This design was run with a modified .lib file in place of the original IHP SG13G2 PDK's. Gate delays, capacitances and power were changed (see the excerpt below), so these are not the results of the original IHP SG13G2. The PDK's .lef, .gds and wire RC files are unchanged.

`config.mk`:
```
export PLATFORM = ihp-sg13g2
export DESIGN_NAME = hamming_link_sequencer
export DESIGN_NICKNAME = d
export VERILOG_FILES = /design/src/rtl/hamming_link_sequencer.sv
export SDC_FILE = /design/constraint.sdc
export NUM_CORES = 1
export LEC_CHECK = 0
export ABC_AREA = 1
export BUFFER_PORTS_ARGS = -buffer_cell sg13g2_buf_2
export CELL_PAD_IN_SITES_DETAIL_PLACEMENT = 2
export CELL_PAD_IN_SITES_GLOBAL_PLACEMENT = 2
export CORE_MARGIN = 25
export CORE_UTILIZATION = 35
export CTS_BUF_LIST = sg13g2_buf_16
export CTS_CLUSTER_SIZE = 6
export DETAILED_ROUTE_END_ITERATION = 10
export HOLD_SLACK_MARGIN = 0.05
export LIB_FILES = /design/modified/sg13g2_stdcell_typ_1p20V_25C.lib
export PLACE_DENSITY = 0.87
export SYNTH_ARGS = -nofsm -noshare
export SYNTH_HDL_FRONTEND = slang
export SYNTH_SLANG_ARGS = --single-unit
```
`constraint.sdc`:
```
create_clock -name clk -period 2 [get_ports clk]
set_input_delay 0.4 -clock clk [delete_from_list [all_inputs] [get_ports clk]]
set_output_delay 0.4 -clock clk [all_outputs]
set_load 0.01 [all_outputs]
```
`src/rtl/hamming_link_sequencer.sv`:
```
// Streams 64-bit cipher blocks over a framed serial link as Hamming(21,16) SEC codewords.
// The TX half encodes and serialises blocks; the RX half corrects and reassembles them. The two halves run independently.
module hamming_link_sequencer #(
  parameter int NWORDS = 4
) (
  input  logic                 clk,
  input  logic                 rst,
  input  logic                 tx_in_valid,
  output logic                 tx_in_ready,
  input  logic [16*NWORDS-1:0] tx_in_block,
  output logic                 tx_cw_valid,
  input  logic                 tx_cw_ready,
  output logic [20:0]          tx_cw,
  output logic                 tx_cw_last,
  input  logic                 rx_cw_valid,
  output logic                 rx_cw_ready,
  input  logic [20:0]          rx_cw,
  input  logic                 rx_cw_last,
  output logic                 rx_out_valid,
  input  logic                 rx_out_ready,
  output logic [16*NWORDS-1:0] rx_out_block,
  output logic                 rx_frame_err
);

  localparam int BW = 16 * NWORDS;
  localparam int IW = (NWORDS > 1) ? $clog2(NWORDS) : 1;
  localparam logic [IW-1:0] LAST_IDX = IW'(NWORDS - 1);

  typedef enum logic {T_IDLE, T_SEND} tx_state_e;
  typedef enum logic {R_COLLECT, R_HOLD} rx_state_e;

  // Codeword position p (1..21) lives at bit [21-p]. Parity sits at power-of-two positions.
  // Message bit 1 (msg[15]) fills the lowest data position.
  function automatic logic [20:0] enco(input logic [15:0] msg);
    logic [21:1] c;
    logic [20:0] cw;
    logic        par;
    int          d;
    c  = '0;
    cw = '0;
    d  = 15;
    for (int p = 1; p <= 21; p++) begin
      if ((p & (p - 1)) != 0) begin
        c[p] = msg[d];
        d--;
      end
    end
    for (int j = 0; j < 5; j++) begin
      par = 1'b0;
      for (int p = 1; p <= 21; p++) begin
        if ((((p >> j) & 1) == 1) && (p != (1 << j))) par = par ^ c[p];
      end
      c[1 << j] = par;
    end
    for (int p = 1; p <= 21; p++) cw[21 - p] = c[p];
    return cw;
  endfunction

  function automatic logic [15:0] deco(input logic [20:0] cw);
    logic [21:1] c;
    logic [4:0]  syn;
    logic [15:0] msg;
    int          d;
    syn = '0;
    msg = '0;
    d   = 15;
    for (int p = 1; p <= 21; p++) c[p] = cw[21 - p];
    for (int p = 1; p <= 21; p++) begin
      if (c[p]) syn = syn ^ 5'(p);
    end
    // Syndromes above 21 can only arise from multi-bit errors; pass those through uncorrected.
    if ((syn != 5'd0) && (syn <= 5'd21)) c[syn] = ~c[syn];
    for (int p = 1; p <= 21; p++) begin
      if ((p & (p - 1)) != 0) begin
        msg[d] = c[p];
        d--;
      end
    end
    return msg;
  endfunction

  tx_state_e       tx_state_q, tx_state_d;
  logic [IW-1:0]   tx_idx_q, tx_idx_d;
  logic [BW-1:0]   tx_block_q, tx_block_d;
  logic [15:0]     tx_word;

  rx_state_e       rx_state_q, rx_state_d;
  logic [IW-1:0]   rx_idx_q, rx_idx_d;
  logic [BW-1:0]   rx_block_q, rx_block_d;
  logic            rx_frame_err_q, rx_frame_err_d;

  always_ff @(posedge clk) begin
    if (rst) begin
      tx_state_q     <= T_IDLE;
      tx_idx_q       <= '0;
      tx_block_q     <= '0;
      rx_state_q     <= R_COLLECT;
      rx_idx_q       <= '0;
      rx_block_q     <= '0;
      rx_frame_err_q <= 1'b0;
    end else begin
      tx_state_q     <= tx_state_d;
      tx_idx_q       <= tx_idx_d;
      tx_block_q     <= tx_block_d;
      rx_state_q     <= rx_state_d;
      rx_idx_q       <= rx_idx_d;
      rx_block_q     <= rx_block_d;
      rx_frame_err_q <= rx_frame_err_d;
    end
  end

  // The codeword is derived from held state, so it stays stable while the channel stalls.
  assign tx_word     = tx_block_q[BW - 1 - 16 * int'(tx_idx_q) -: 16];
  assign tx_in_ready = (tx_state_q == T_IDLE);
  assign tx_cw_valid = (tx_state_q == T_SEND);
  assign tx_cw_last  = (tx_state_q == T_SEND) && (tx_idx_q == LAST_IDX);
  assign tx_cw       = (tx_state_q == T_SEND) ? enco(tx_word) : '0;

  always_comb begin
    tx_state_d = tx_state_q;
    tx_idx_d   = tx_idx_q;
    tx_block_d = tx_block_q;
    case (tx_state_q)
      T_IDLE: begin
        if (tx_in_valid) begin
          tx_block_d = tx_in_block;
          tx_idx_d   = '0;
          tx_state_d = T_SEND;
        end
      end
      T_SEND: begin
        if (tx_cw_ready) begin
          if (tx_idx_q == LAST_IDX) tx_state_d = T_IDLE;
          else                      tx_idx_d   = tx_idx_q + IW'(1);
        end
      end
      default: tx_state_d = T_IDLE;
    endcase
  end

  assign rx_cw_ready  = (rx_state_q == R_COLLECT);
  assign rx_out_valid = (rx_state_q == R_HOLD);
  assign rx_out_block = rx_block_q;
  assign rx_frame_err = rx_frame_err_q;

  // A last marker and the final slot must coincide; otherwise the partial frame is dropped.
  always_comb begin
    rx_state_d     = rx_state_q;
    rx_idx_d       = rx_idx_q;
    rx_block_d     = rx_block_q;
    rx_frame_err_d = 1'b0;
    case (rx_state_q)
      R_COLLECT: begin
        if (rx_cw_valid) begin
          rx_block_d[BW - 1 - 16 * int'(rx_idx_q) -: 16] = deco(rx_cw);
          if (rx_cw_last && (rx_idx_q == LAST_IDX)) begin
            rx_state_d = R_HOLD;
          end else if (rx_cw_last || (rx_idx_q == LAST_IDX)) begin
            rx_frame_err_d = 1'b1;
            rx_idx_d       = '0;
          end else begin
            rx_idx_d = rx_idx_q + IW'(1);
          end
        end
      end
      R_HOLD: begin
        if (rx_out_ready) begin
          rx_state_d = R_COLLECT;
          rx_idx_d   = '0;
        end
      end
      default: rx_state_d = R_COLLECT;
    endcase
  end

endmodule
```
`ihp-sg13g2_excerpts/config.mk`:
```
# Excerpt of ihp-sg13g2/config.mk
# The design's config.mk overrides what is set with ?=.
export DONT_USE_CELLS += \
sg13g2_lgcp_1 \
sg13g2_sighold \
sg13g2_slgcp_1 \
sg13g2_dfrbp_2
export MIN_ROUTING_LAYER    ?= Metal2
export MAX_ROUTING_LAYER    ?= Metal5
```
`ihp-sg13g2_excerpts/tech.lef`:
```
# Excerpt of ihp-sg13g2/lef/sg13g2_tech.lef
LAYER Metal1
  TYPE ROUTING ;
  DIRECTION HORIZONTAL ;
  PITCH 0.42 ;
  WIDTH 0.16 ;
END Metal1
LAYER Metal2
  TYPE ROUTING ;
  DIRECTION VERTICAL ;
  PITCH 0.48 ;
  WIDTH 0.20 ;
END Metal2
LAYER Metal3
  TYPE ROUTING ;
  DIRECTION HORIZONTAL ;
  PITCH 0.42 ;
  WIDTH 0.20 ;
END Metal3
LAYER Metal4
  TYPE ROUTING ;
  DIRECTION VERTICAL ;
  PITCH 0.48 ;
  WIDTH 0.20 ;
END Metal4
LAYER Metal5
  TYPE ROUTING ;
  DIRECTION HORIZONTAL ;
  PITCH 0.42 ;
  WIDTH 0.20 ;
END Metal5
# Excerpt of ihp-sg13g2/lef/sg13g2_stdcell.lef
SITE CoreSite
  CLASS CORE ;
  SIZE 0.48 BY 3.78 ;
END CoreSite
```
`ihp-sg13g2_excerpts/setRC.tcl`:
```
# Excerpt of ihp-sg13g2/setRC.tcl
# Resistance in kohm and capacitance in pF, per um of wire. Final timing uses extracted values instead.
set_layer_rc -layer Metal2 -resistance 2.53519E-03 -capacitance 1.69121E-04
set_layer_rc -layer Metal3 -resistance 1.54329E-03 -capacitance 1.82832E-04
set_layer_rc -layer Metal4 -resistance 6.31424E-04 -capacitance 1.66454E-04
set_layer_rc -layer Metal5 -resistance 6.84051E-04 -capacitance 8.57431E-05
set_wire_rc -signal -resistance 2.07259E-03 -capacitance 1.73072E-04
set_wire_rc -clock -resistance 2.48603E-03 -capacitance 1.44812E-04
```
`ihp-sg13g2_excerpts/modified/cells.lib`:
```
/* Modified .lib (not the original IHP SG13G2 values) */
/* An excerpt, not the whole library; the values are the modified ones that the flow read. Cells:
   for some kinds of gate, the type with the most total area after synthesis of the first run. It
   also covers part of the worst setup path after layout of the first run. Some of that path's arcs
   have their delay table, with only the index points near the path's slews and loads. The other
   tables are samples, cut to their first index points. Everything else is left out. */
/* /design/modified/sg13g2_stdcell_typ_1p20V_25C.lib (modified) */
library (sg13g2_stdcell_typ_1p20V_25C) {
  delay_model : table_lookup;
  capacitive_load_unit (1,pf);
  leakage_power_unit : "1pW";
  time_unit : "1ns";
  voltage_unit : "1V";
  input_threshold_pct_fall : 50;
  input_threshold_pct_rise : 50;
  nom_voltage : 1.2;
  output_threshold_pct_fall : 50;
  output_threshold_pct_rise : 50;
  slew_lower_threshold_pct_fall : 20;
  slew_lower_threshold_pct_rise : 20;
  slew_upper_threshold_pct_fall : 80;
  slew_upper_threshold_pct_rise : 80;
  power_lut_template (POWER_7x7ds1) {
    variable_1 : input_transition_time;
    variable_2 : total_output_net_capacitance;
  }
  lu_table_template (TIMING_DELAY_7x7ds1) {
    variable_1 : input_net_transition;
    variable_2 : total_output_net_capacitance;
  }
  power_lut_template (passive_POWER_7x1ds1) {
    variable_1 : input_transition_time;
  }
  cell (sg13g2_a21oi_1) {
    area : 9.072;
    cell_leakage_power : 100.74;
    pin (Y) {
      direction : "output";
      function : "!((A1*A2)+B1)";
      max_capacitance : 0.3;
      timing () {
        related_pin : "A2";
        timing_sense : negative_unate;
        timing_type : combinational;
        cell_fall (TIMING_DELAY_7x7ds1) {
          index_1 ("0.0186, 0.0966");
          index_2 ("0.001, 0.0234");
          values ( \
            "0.0323575, 0.1023", \
            "0.0536686, 0.129931" \
          );
        }
      }
      internal_power () {
        related_pin : "B1";
        rise_power (POWER_7x7ds1) {
          index_1 ("0.0186, 0.0966, 0.174");
          index_2 ("0.001, 0.0234, 0.039");
          values ( \
            "0.00233707, 0.00280336, 0.00276035", \
            "0.00227512, 0.00254401, 0.00259406", \
            "0.0024356, 0.00246423, 0.00252624" \
          );
        }
      }
    }
    pin (A1) {
      direction : "input";
      capacitance : 0.00268239;
    }
    pin (A2) {
      direction : "input";
      capacitance : 0.00271405;
    }
    pin (B1) {
      direction : "input";
      capacitance : 0.00256168;
    }
  }
  cell (sg13g2_and2_1) {
    area : 9.072;
    cell_leakage_power : 119.721;
    pin (X) {
      direction : "output";
      function : "(A*B)";
      max_capacitance : 0.3;
      timing () {
        related_pin : "A";
        timing_sense : positive_unate;
        timing_type : combinational;
        cell_rise (TIMING_DELAY_7x7ds1) {
          index_1 ("0.0186, 0.0966");
          index_2 ("0.001, 0.0234, 0.039");
          values ( \
            "0.0497231, 0.101311, 0.134089", \
            "0.0738654, 0.126184, 0.158904" \
          );
        }
      }
    }
    pin (A) {
      direction : "input";
      capacitance : 0.00246628;
    }
    pin (B) {
      direction : "input";
      capacitance : 0.00246004;
    }
  }
  cell (sg13g2_buf_1) {
    area : 7.2576;
    cell_leakage_power : 78.3251;
    pin (X) {
      direction : "output";
      function : "A";
      max_capacitance : 0.3;
      timing () {
        related_pin : "A";
        timing_sense : positive_unate;
        timing_type : combinational;
        cell_rise (TIMING_DELAY_7x7ds1) {
          index_1 ("0.174, 0.3294");
          index_2 ("0.001, 0.0234");
          values ( \
            "0.086144, 0.141747", \
            "0.110314, 0.168244" \
          );
        }
      }
    }
    pin (A) {
      direction : "input";
      capacitance : 0.00178808;
    }
  }
  cell (sg13g2_dfrbpq_1) {
    area : 48.9888;
    cell_leakage_power : 270.573;
    pin (Q) {
      direction : "output";
      function : "IQ";
      max_capacitance : 0.3;
    }
    pin (CLK) {
      direction : "input";
      capacitance : 0.00246502;
      internal_power () {
        rise_power (passive_POWER_7x1ds1) {
          index_1 ("0.0186, 0.0966, 0.174");
          values ( \
            "0.0129248, 0.0124728, 0.0125037" \
          );
        }
      }
    }
    pin (D) {
      direction : "input";
      capacitance : 0.00126346;
    }
    pin (RESET_B) {
      direction : "input";
      capacitance : 0.00452713;
    }
    ff (IQ,IQN) {
      clear : "RESET_B'";
      clocked_on : "CLK";
      next_state : "D";
    }
  }
  cell (sg13g2_dfrbpq_2) {
    area : 50.8032;
    pin (Q) {
      direction : "output";
      function : "IQ";
      max_capacitance : 0.6;
      timing () {
        related_pin : "CLK";
        timing_sense : non_unate;
        timing_type : rising_edge;
        cell_fall (TIMING_DELAY_7x7ds1) {
          index_1 ("0.0186, 0.0966");
          index_2 ("0.001, 0.0468");
          values ( \
            "0.220171, 0.302503", \
            "0.269772, 0.35201" \
          );
        }
      }
    }
    pin (CLK) {
      direction : "input";
      capacitance : 0.00247336;
    }
    pin (D) {
      direction : "input";
      capacitance : 0.00126672;
    }
    pin (RESET_B) {
      direction : "input";
      capacitance : 0.00456634;
    }
    ff (IQ,IQN) {
      clear : "RESET_B'";
      clocked_on : "CLK";
      next_state : "D";
    }
  }
  cell (sg13g2_inv_1) {
    area : 5.4432;
    cell_leakage_power : 63.0032;
    pin (Y) {
      direction : "output";
      function : "!(A)";
      max_capacitance : 0.3;
    }
    pin (A) {
      direction : "input";
      capacitance : 0.00252336;
    }
  }
  cell (sg13g2_inv_2) {
    area : 7.2576;
    pin (Y) {
      direction : "output";
      function : "!(A)";
      max_capacitance : 0.6;
      timing () {
        related_pin : "A";
        timing_sense : negative_unate;
        timing_type : combinational;
        cell_rise (TIMING_DELAY_7x7ds1) {
          index_1 ("0.0186, 0.0966");
          index_2 ("0.001, 0.0468");
          values ( \
            "0.0218158, 0.102849", \
            "0.0410695, 0.154594" \
          );
        }
      }
    }
    pin (A) {
      direction : "input";
      capacitance : 0.00499389;
    }
  }
  cell (sg13g2_nand2_1) {
    area : 7.2576;
    cell_leakage_power : 53.6221;
    pin (Y) {
      direction : "output";
      function : "!(A*B)";
      max_capacitance : 0.3;
      timing () {
        related_pin : "A";
        timing_sense : negative_unate;
        timing_type : combinational;
        cell_rise (TIMING_DELAY_7x7ds1) {
          index_1 ("0.0186, 0.0966, 0.174");
          index_2 ("0.001, 0.0234, 0.039");
          values ( \
            "0.0165841, 0.063408, 0.0949701", \
            "0.0319051, 0.0945445, 0.127232", \
            "0.0395509, 0.119215, 0.155807" \
          );
        }
      }
    }
    pin (A) {
      direction : "input";
      capacitance : 0.00279935;
    }
    pin (B) {
      direction : "input";
      capacitance : 0.00288878;
    }
  }
  cell (sg13g2_nor2_1) {
    area : 7.2576;
    cell_leakage_power : 63.8511;
    pin (Y) {
      direction : "output";
      function : "!(A+B)";
      max_capacitance : 0.3;
    }
    pin (A) {
      direction : "input";
      capacitance : 0.00246295;
    }
    pin (B) {
      direction : "input";
      capacitance : 0.00236444;
    }
  }
  cell (sg13g2_nor2_2) {
    area : 10.8864;
    pin (Y) {
      direction : "output";
      function : "!(A+B)";
      max_capacitance : 0.3;
      timing () {
        related_pin : "A";
        timing_sense : negative_unate;
        timing_type : combinational;
        cell_rise (TIMING_DELAY_7x7ds1) {
          index_1 ("0.0186, 0.0966, 0.174");
          index_2 ("0.001, 0.0234");
          values ( \
            "0.0417583, 0.112575", \
            "0.0664918, 0.145112", \
            "0.0790658, 0.170374" \
          );
        }
      }
    }
    pin (A) {
      direction : "input";
      capacitance : 0.00470069;
    }
    pin (B) {
      direction : "input";
      capacitance : 0.0045395;
    }
  }
  cell (sg13g2_o21ai_1) {
    area : 9.072;
    cell_leakage_power : 124.107;
    pin (Y) {
      direction : "output";
      function : "!((A1+A2)*B1)";
      max_capacitance : 0.3;
      timing () {
        related_pin : "A1";
        timing_sense : negative_unate;
        timing_type : combinational;
        cell_rise (TIMING_DELAY_7x7ds1) {
          index_1 ("0.0186, 0.0966, 0.174");
          index_2 ("0.001, 0.0234");
          values ( \
            "0.0848887, 0.284006", \
            "0.121092, 0.325161", \
            "0.144633, 0.360382" \
          );
        }
      }
      internal_power () {
        related_pin : "B1";
        rise_power (POWER_7x7ds1) {
          index_1 ("0.0186, 0.0966");
          index_2 ("0.001, 0.0234");
          values ( \
            "0.00265826, 0.00346437", \
            "0.00241752, 0.00309389" \
          );
        }
      }
    }
    pin (A1) {
      direction : "input";
      capacitance : 0.0032704;
    }
    pin (A2) {
      direction : "input";
      capacitance : 0.00324038;
    }
    pin (B1) {
      direction : "input";
      capacitance : 0.00311334;
    }
  }
  cell (sg13g2_tiehi) {
    area : 7.2576;
    cell_leakage_power : 55.1628;
    pin (L_HI) {
      direction : "output";
      function : "1";
    }
  }
  cell (sg13g2_xnor2_1) {
    area : 14.5152;
    cell_leakage_power : 167.5;
    pin (Y) {
      direction : "output";
      function : "!(A^B)";
      max_capacitance : 0.3;
      timing () {
        related_pin : "A";
        timing_sense : non_unate;
        timing_type : combinational;
        cell_fall (TIMING_DELAY_7x7ds1) {
          index_1 ("0.0186, 0.0966, 0.174");
          index_2 ("0.001, 0.0234");
          values ( \
            "0.0373023, 0.110653", \
            "0.0594105, 0.13901", \
            "0.0738752, 0.163553" \
          );
        }
      }
    }
    pin (A) {
      direction : "input";
      capacitance : 0.00550935;
    }
    pin (B) {
      direction : "input";
      capacitance : 0.00498654;
    }
  }
}
```
Results with the modified .lib:
# The excerpt's cells in the synthesized netlist of the first run

Instances and area:

| library cell     | number | total area (µm²) |
|---|---|---|
| dfrbpq_1         | 135    | 6613.5 |
| o21ai_1          | 132    | 1197.5 |
| a21oi_1          | 116    | 1052.4 |
| xnor2_1          | 50     | 725.8 |
| inv_1            | 104    | 566.1 |
| nand2_1          | 66     | 479.0 |
| buf_1            | 54     | 391.9 |
| nor2_1           | 48     | 348.4 |
| and2_1           | 3      | 27.2 |
| inv_2            | 3      | 21.8 |
| nor2_2           | 2      | 21.8 |
| tiehi            | 1      | 7.3 |
| other types (19) | 177    | 2148.2 |
| total            | 891    | 13600.7 |

# Cell delays on the worst setup path of the routed design of the first run

With extracted wires. A load is pins plus wire; the timer also models wire resistance, so a delay can differ from the table's value at that load.

Kind: reg2out
Launch clock arrival: 0.2163 ns

Arc by arc:

| library cell | pins   | edges      | wire delay to the input (ns) | slew at the input (ns) | load capacitance (pF) | arc delay (ns) | arrival at the output (ns) |
|---|---|---|---|---|---|---|---|
| dfrbpq_2     | CLK->Q | rise->fall | 0.0000                       | 0.0176                 | 0.0357                | 0.2816         | 0.4978 |
| inv_2        | A->Y   | fall->rise | 0.0005                       | 0.0888                 | 0.0191                | 0.0827         | 0.5810 |
| buf_8        | A->X   | rise->rise | 0.0001                       | 0.0689                 | 0.0360                | 0.0780         | 0.6590 |
| buf_8        | A->X   | rise->rise | 0.0006                       | 0.0269                 | 0.0362                | 0.0610         | 0.7207 |
| a21oi_1      | A2->Y  | rise->fall | 0.0003                       | 0.0254                 | 0.0065                | 0.0514         | 0.7723 |
| a221oi_1     | B2->Y  | fall->rise | 0.0001                       | 0.0475                 | 0.0240                | 0.2393         | 1.0117 |
| buf_1        | A->X   | rise->rise | 0.0008                       | 0.2612                 | 0.0200                | 0.1477         | 1.1602 |
| xnor2_1      | A->Y   | rise->rise | 0.0002                       | 0.0762                 | 0.0152                | 0.1235         | 1.2840 |
| xnor2_1      | A->Y   | rise->fall | 0.0003                       | 0.1168                 | 0.0072                | 0.0860         | 1.3703 |
| xor2_1       | A->X   | fall->fall | 0.0001                       | 0.0520                 | 0.0102                | 0.0965         | 1.4669 |
| nor2_2       | A->Y   | fall->rise | 0.0002                       | 0.0685                 | 0.0130                | 0.0982         | 1.5652 |
| buf_2        | A->X   | rise->rise | 0.0003                       | 0.0869                 | 0.0142                | 0.0907         | 1.6562 |

Arrival time: 1.6564 ns
Data required time: 1.6000 ns
Setup slack: -0.0564 ns

Results with the modified .lib:
==> results of run 1 <==
[synth_stat cells, drive strengths merged]
master,number,area share
o21ai,132,0.088
tiehi,1,0.00053
and2,3,0.0020
xor2,14,0.015
nor2,50,0.027
a21oi,156,0.12
a22oi,1,0.00080
nor3,5,0.0044
a221oi,15,0.016
inv,110,0.047
nand2,94,0.058
xnor2,50,0.053
nor4,1,0.00080
buf,62,0.039
and3,1,0.00093
nand2b,32,0.021
nand3,24,0.016
nor2b,3,0.0020
nand4,1,0.00080
nand3b,1,0.00093
dfrbpq,135,0.49
[final cells by class]
cell class / count / area [um^2]
clock buffers: 49 / 2220
clock inverters: 7 / 38.1
fillers: 2401 / 18700
inverters: 110 / 642
multi-input cells: 583 / 5870
flip-flops and latches: 135 / 6620
tie cells: 135 / 980
repair buffers: 313 / 2800
[timing repair]
item                       CTS  global route
gates resized for setup      5            39
setup endpoints to repair    5             5
pin swaps                    5            21
setup buffers                9            30
[kinds of logic (layout without fill, tap and decap cells)]
family	after synthesis	in the layout	synth area share
AO/OA/AOI/OAI	304	304	0.225
XOR/XNOR	64	64	0.0683
buffers and inverters	172	479	0.0859
flip-flops	135	135	0.486
other	1	135	0.000534
AND/OR/NAND/NOR	215	215	0.134
[power breakdown]
group	switching (mW)	internal [mW]	total, mW
sequential	0.0760	4.54	4.62
clock	1.28	6.16	7.43
combinational	1.09	0.923	2.02
total	2.45	11.6	14.1
[worst max-delay path, cell delays in order (launching register included)]
cell,delay (ps)
dfrbpq_2,280
inv_2,80
buf_8,80
buf_8,60
a21oi_1,50
a221oi_1,240
buf_1,150
xnor2_1,120
xnor2_1,90
xor2_1,100
nor2_2,100
buf_2,90
[flip-flops by register name, indices dropped and copies added, names as in the netlist]
signal        cells
rx_out_block     64
tx_block_q       64
rx_idx_q          2
tx_idx_q          2
rx_frame_err      1
rx_out_valid      1
tx_cw_valid       1
[per-layer routing]
metal | share of wire | wire, um | global-route usage
Metal2 | 0.54 | 29700 | 0.265
Metal3 | 0.39 | 21300 | 0.149
Metal4 | 0.064 | 3480 | 0.00444
Metal5 | 0.00026 | 14 | 0
[cell usage in the layout (no fill, tap or decap), drive strengths merged]
cell type / count
a22oi: 1
tiehi: 135
nand2: 94
nor2b: 3
nand3: 24
and3: 1
and2: 3
xor2: 14
o21ai: 132
nor3: 5
nand4: 1
buf: 362
xnor2: 50
inv: 117
nand3b: 1
a221oi: 15
nor4: 1
dfrbpq: 135
nor2: 50
a21oi: 156
nand2b: 32
[path summary, 6_finish.rpt]
path | start | to | slack [ps] | cells past startpoint
setup / recovery | tx_idx_q[0]$_SDFFE_PP0P_ | tx_cw[13] | -60 | 11
hold / removal | rst | rx_idx_q[0]$_SDFFE_PP0P_ | 350 | 2
setup reg to reg | tx_cw_valid$_SDFF_PP0_ | tx_block_q[20]$_SDFFE_PP0P_ | 410 | 6
hold reg to reg | tx_block_q[10]$_SDFFE_PP0P_ | tx_block_q[10]$_SDFFE_PP0P_ | 350 | 2
==> run metrics, run 1 <==
status=complete, but fails checks; failing checks=fanout limit, setup timing; Crit Path Max Fanout=7; PortBufs=182; Power Dens Cells=734 nW/um^2; peak supply drop=41.1 mV; number of nets in the layout=1419; share of post-route cells with drive strength above 1=0.270; max-fanout violation count=1; Leakage=1160 nW; root buffer selected by CTS=buf_16; Worst Skew=4.81 ps; final setup violation count=4; Die Ht=247 um; Routed Antenna Nets=0; Max Freq=0.486 GHz; post-synth cell types=31; row cnt=51; Final WS setup=-56.4 ps; RSZ-0062 raised after global routing=true; flops & latches, synth=135; gr usage total=0.101; final instance area=19200 um^2; kind of critical path=flip-flop to output pin; TNS Setup=-125 ps; worst slew pin tran=381 ps; Tcrit/Tclk final=1.03; number of DRC violations after detailed-routing iteration 0=736; worst hold margin=352 ps; drt first pass iters=5; clk buf depth=3; CTS tree=built; setup slack at placement=83.3 ps; Antenna Cells=0; CTS Hold Bufs=0; Via density=6.24; Layout area overhead=40.9%; endpoints failing hold=0; Post-DP Area=16400 um^2; Syn Area/Cell=15.3 um^2; Vias=8306; detailed-route wire length per cell=40.9 um; DR DRC count=0; IO Count=183; CTS sink cnt=135; largest net degree at the start of global routing=17; max cap viols=0; Max Slew Vio Count=0; Worst-Skew Late Latency=220 ps; Reg clk slew, reported paths=20 ps; Cell Area, Synth=13600 um^2; grt ovf=0; total power=14.1 mW; worst min path class=primary input to flip-flop; first-pass GRT wire length=69000 um; core area=37800 um^2; initial antenna violation count=0; TritonCTS buffer count=49; kind of launch point of the worst setup path=flip-flop; Initial Util=0.359; Routed WL=54500 um; CP Capture Type=output pin; slew margin rel.=0.848; Routability Congestion=0.553; final std cells w/o fill=1332; post-DP HPWL=33200 um; die area=61100 um^2; CP arrival=1660 ps; die span in x=247 um; yosys warns=1; dpl cells=1237; vias in the first global route=8337; H-tree depth=5; Critical Path RT=1600 ps; sequential area share after synthesis=0.486; Well Taps=0; Final Util=0.506; Tmin final=2060 ps; Synth Instances=891
Note: power is estimated with default switching activity, not from simulation.
==> run 2: changes to the inputs <==
- CORE_MARGIN: 25 -> unset
Results with the modified .lib:
==> run metrics, run 2 (synthesized netlist as in run 1, its figures left out) <==
status=complete, but fails checks; failing checks=fanout limit; detailed-route wire length per cell=36.2 um (-12%); slew margin rel.=0.836 (-0.0123); CP Capture Type=output pin; Routability Congestion=0.545 (-1.6%); TritonCTS buffer count=49 (unchanged); Worst path max stage delay=290 ps (about the same); Initial Util=0.358 (-0.000876); number of DRC violations after detailed-routing iteration 0=587 (-20%); Reg clk slew, reported paths=20 ps (about the same); PortBufs=182 (unchanged); max cap viols=0 (unchanged); Metal3 routed WL=19200 um (-9.9%); Leakage=1180 nW (+1.7%); kind of launch point of the worst setup path=flip-flop; core area=37900 um^2 (+0.24%); endpoints failing hold=0 (unchanged); IO Count=183 (unchanged); Tcrit/Tclk final=0.987 (-0.0409); Max Slew Vio Count=0 (unchanged); Tmin final=1970 ps (-81.9 ps); vias in the first global route=8213 (-1.5%); RSZ-0062 raised after global routing=true; number of nets in the layout=1399 (-1.4%); most common cell after layout, fill and taps aside=buf_2; share of post-route cells with drive strength above 1=0.261 (-0.00885); Crit Path Max Fanout=7 (unchanged); initial antenna violation count=0 (unchanged); root buffer selected by CTS=buf_16; CP cell instances=buf_2 -> buf_4 -> nand2b_1 -> a221oi_1 -> buf_1 -> xnor2_1 -> xnor2_1 -> nor2_1 -> nor3_2 -> buf_2; Vias=7688 (-7.4%); CTS sink cnt=135 (unchanged); most frequent cells in the layout=buf_2 (201), tiehi (135), dfrbpq_1 (133); Worst Skew=5.40 ps (+0.589 ps); grt ovf=0 (unchanged); Antenna Cells=0 (unchanged); max-fanout violation count=1 (unchanged); Hold Path Origin=tx_in_valid; die area=53900 um^2 (-12%); worst min path class=primary input to flip-flop; row cnt=51 (unchanged); Power Dens Cells=733 nW/um^2 (-0.23%); CP arrival=1570 ps (-90 ps); Well Taps=0 (unchanged); Worst-Skew Late Latency=210 ps (about the same); kind of critical path=flip-flop to output pin; peak supply drop=30.4 mV (-26%); H-tree depth=5 (unchanged); Critical Path Source=tx_idx_q[0]$_SDFFE_PP0P_; post-DP HPWL=32400 um (-2.3%); DR DRC count=0 (unchanged); largest net degree at the start of global routing=17 (unchanged); gr usage total=0.108 (+0.00653); final setup violation count=0 (-4); first-pass GRT wire length=65500 um (-5.0%); Layout area overhead=38.7%; Routed Antenna Nets=0 (unchanged); worst hold margin=345 ps (-7.01 ps); die span in x=232 um (-6.1%); DRT Metal2 WL=27200 um (-8.2%); drt first pass iters=4 (-1); WL Metal4=992 um (-71%); Reg2Reg Launch Point=tx_cw_valid$_SDFF_PP0_; Routed WL=47400 um (-13%); CTS Hold Bufs=0 (unchanged); Via density=5.86 (-6.0%); worst path bufs/invs=4 (-1); Crit-path slowest cell=dfrbpq_2; CTS tree=built; worst slew pin tran=412 ps (+30.7 ps); Final Util=0.497 (-0.00908); Critical Path RT=1600 ps (about the same); clk buf depth=3 (unchanged); family with the most delay on the worst path=buffers and inverters; Die Ht=232 um (-6.1%); Max Freq=0.506 GHz (+4.1%)
run 2: layout make-up:
type / count / area, um^2
Tie cell: 135 / 980
Inverter: 110 / 639
Clock buffer: 49 / 2220
Sequential cell: 135 / 6620
Fill cell: 2420 / 19100
Clock inverter: 7 / 38.1
Timing Repair Buffer: 293 / 2520
Multi-Input combinational cell: 583 / 5850
run 2: final timing paths:
kind / end / slack (ps) / cells after the start
max reg2reg: tx_block_q[29]$_SDFFE_PP0P_ / 410 / 7
min reg2reg: tx_block_q[50]$_SDFFE_PP0P_ / 340 / 2
min: tx_idx_q[1]$_SDFFE_PP0P_ / 340 / 2
max: tx_cw[17] / 30 / 10
run 2: layer usage:
layer   up-vias  share of wire  GRT usage
Metal5        -              0          0
Metal4        0          0.021    0.00194
Metal3      137           0.40      0.159
Metal2     3811           0.57      0.285
Metal1     3740              -          -
run 2: stage by stage:
stage / power, mW / area [um^2] / instances / setup TNS, ps / worst slack [ps]
5_1_grt: 14.1 / 18900 / 1312 / -223 / -85.7
3_3_place_gp: 6.27 / 16400 / 1239 / 0 / 65.2
2_1_floorplan: 5.78 / 14600 / 1025 / 0 / 447
3_5_place_dp: 6.34 / 16400 / 1239 / 0 / 25.5
6_report: 13.8 / 18900 / 1312 / 0 / 25.5
4_1_cts: 13.7 / 18700 / 1302 / -13.6 / -13.5
run 2: worst reg2reg max path, stage by stage (launching register included):
cell      delay (ps)
dfrbpq_1         260
inv_1            220
nand2_1          180
buf_1            160
buf_1            150
buf_1            140
o21ai_1          250
a21oi_1           70
run 2: where the power goes:
part / internal (mW) / switching [mW] / total, mW
clock: 6.15 / 1.18 / 7.33
sequential: 4.54 / 0.0731 / 4.62
combinational: 0.852 / 1.02 / 1.87
run 2: what timing repair did:
action                                  in CTS  in global routing
gates resized for setup                      4                 15
pin swaps                                    5                 10
endpoints found under the setup margin       5                  5
endpoints found under the hold margin        0                  0
setup buffers                                7                 10
==> run 3: changes to the inputs <==
- CORE_ASPECT_RATIO: unset -> 2
Results with the modified .lib:
==> run metrics, run 3 (synthesized netlist as in run 1, its figures left out) <==
status=complete, but fails checks; Metal3 routed WL=17000 um (-11%); die span in x=174 um (-25%); share of post-route cells with drive strength above 1=0.272 (+0.0110); CP Capture Type=output pin; peak supply drop=13.1 mV (-57%); Max Freq=0.484 GHz (-4.5%); slew margin rel.=0.806 (-0.0300); Routability Congestion=0.548 (+0.61%); clk buf depth=3 (unchanged); Layout area overhead=40.9%; gr usage total=0.114 (+0.00634); Antenna Cells=0 (unchanged); switch share=0.162 (-0.00198); drt first pass iters=4 (unchanged); Worst-Skew Late Latency=220 ps (about the same); PortBufs=182 (unchanged); Routed WL=48200 um (+1.5%); DRT Metal2 WL=28500 um (+4.7%); max cap viols=0 (unchanged); Tcrit/Tclk final=1.03 (+0.0466); FF-to-FF setup slack=500 ps (+90 ps); Cell Int Power=11.6 mW (+0.52%); kind of critical path=flip-flop to output pin; Reg clk slew, reported paths=20 ps (about the same); post-DP HPWL=33800 um (+4.2%); number of nets in the layout=1423 (+1.7%); Vias=7977 (+3.8%); detailed-route wire length per cell=36.1 um (-0.30%); CP arrival=1670 ps (+100 ps); Max Slew Vio Count=0 (unchanged); max-fanout violation count=1 (unchanged); Well Taps=0 (unchanged); Critical Path RT=1600 ps (about the same); initial antenna violation count=0 (unchanged); IO Count=183 (unchanged); Tmin final=2070 ps (+93.2 ps); final setup violation count=3 (+3); Final WS setup=-67.8 ps (-93.2 ps); WL Metal4=2630 um (+160%); total power=13.9 mW (+0.29%); failing checks=fanout limit, setup timing; Clock power frac=0.525 (-0.005); final std cells w/o fill=1336 (+1.8%); core area=38300 um^2 (+0.89%); fill cell count=2476 (+2.3%); Crit Path Max Fanout=5 (-2); DR DRC count=0 (unchanged); CTS sink cnt=135 (unchanged); kind of launch point of the worst setup path=flip-flop; root buffer selected by CTS=buf_16; Post-DP Area=16500 um^2 (+0.70%); Sw Pwr=2.25 mW (-0.92%); CTS Hold Bufs=0 (unchanged); grt ovf=0 (unchanged); area of the multi-input gates=5860 um^2 (+0.12%); Power Dens Cells=723 nW/um^2 (-1.3%); Worst Skew=12.3 ps (+6.89 ps); final instance area=19200 um^2 (+1.6%); CP cell instances=buf_1 -> nor2_2 -> buf_1 -> a221oi_1 -> buf_2 -> xnor2_1 -> buf_1 -> xnor2_1 -> xnor2_1 -> xor2_1 -> nor2_2 -> buf_2; worst min path class=flip-flop to flip-flop; endpoints failing hold=0 (unchanged); Comb power frac=0.143 (+0.008); Leakage=1170 nW (-0.35%); RSZ-0062 raised after global routing=true; dpl cells=1252 (+1.0%); Crit-path slowest cell=dfrbpq_2; first-pass GRT wire length=67400 um (+2.9%); largest net degree at the start of global routing=17 (unchanged); Via density=5.97 (+1.9%); row cnt=73 (+43%); sequential group share of total power=0.332 (-0.002); Die Ht=314 um (+35%); vias in the first global route=8105 (-1.3%); TritonCTS buffer count=49 (unchanged); Reg area=6620 um^2 (unchanged); H-tree depth=5 (unchanged); Routed Antenna Nets=0 (unchanged); number of DRC violations after detailed-routing iteration 0=659 (+12%); CTS tree=built; Worst path max stage delay=270 ps (-20 ps); Initial Util=0.355 (-0.00318); most frequent cells in the layout=buf_2 (212), tiehi (135), dfrbpq_1 (133); die area=54700 um^2 (+1.6%); most common cell after layout, fill and taps aside=buf_2; worst slew pin tran=487 ps (+75.3 ps)
run 3: cell types whose count changed in the layout (fill, tap and decap cells not counted):
| cell | delta |
|---|---|
| a21oi_1 | -2 |
| a21oi_2 | +2 |
| buf_1 | +6 |
| buf_2 | +11 |
| buf_4 | +2 |
| buf_8 | +5 |
| nor2_1 | -3 |
| nor2_2 | +3 |
| nor3_1 | +2 |
| nor3_2 | -2 |
run 3: routing by layer:
metal   GRT usage  vias to the layer above  share of wire
Metal1          -                     3802              -
Metal2      0.335                     3912           0.59
Metal3      0.139                      263           0.35
Metal4    0.00777                        0          0.055
Metal5          0                        -              0
run 3: final cells by class:
class | count | share of cell area
flip-flops and latches | 135 | 0.345
clock inverters | 7 | 0.00199
tie cells | 135 | 0.0511
repair buffers | 317 | 0.147
clock buffers | 49 | 0.116
inverters | 110 | 0.0333
multi-input cells | 583 | 0.306
run 3: critical path, delay by kind of cell (launching register included):
family	cells	cell delay (ps)
buffers and inverters	5	470
AND/OR/NAND/NOR	2	230
AO/OA/AOI/OAI	1	60
XOR/XNOR	4	440
flip-flops	1	270
run 3: worst paths after layout:
| path | cells past startpoint | startpoint | to |
|---|---|---|---|
| hold / removal | 2 | tx_block_q[26]$_SDFFE_PP0P_ | tx_block_q[26]$_SDFFE_PP0P_ |
| hold reg to reg | 2 | tx_block_q[26]$_SDFFE_PP0P_ | tx_block_q[26]$_SDFFE_PP0P_ |
| setup reg to reg | 6 | rx_out_valid$_SDFF_PP0_ | rx_out_block[46]$_SDFFE_PP0P_ |
| setup / recovery | 12 | tx_idx_q[0]$_SDFFE_PP0P_ | tx_cw[19] |
run 3: what timing repair did:
action                     4_1_cts  5_1_grt
hold endpoints to repair         0        0
setup endpoints to repair        5        5
pin swaps                       14       11
resized for setup                8       32
setup buffers                   18       10
run 3: power by group through the flow:
stage	Sequential, mW	Clock, mW	Combinational (mW)
final	4.61	7.27	1.98
after global routing	4.62	7.44	2.12
after CTS	4.60	7.28	1.84
after detailed placement	4.62	0	1.76
after global placement	4.62	0	1.71
after floorplan	4.61	0	1.17
run 3: through the flow:
stage	TNS, ps	setup WS (ps)	hold slack [ps]	util
floorplan	0	447	318	-
global placement	0	63.0	329	0.431
detailed placement	0	23.3	335	0.431
CTS	0	3.31	328	0.495
global route	-567	-179	337	0.501
finish	-190	-67.8	351	0.501
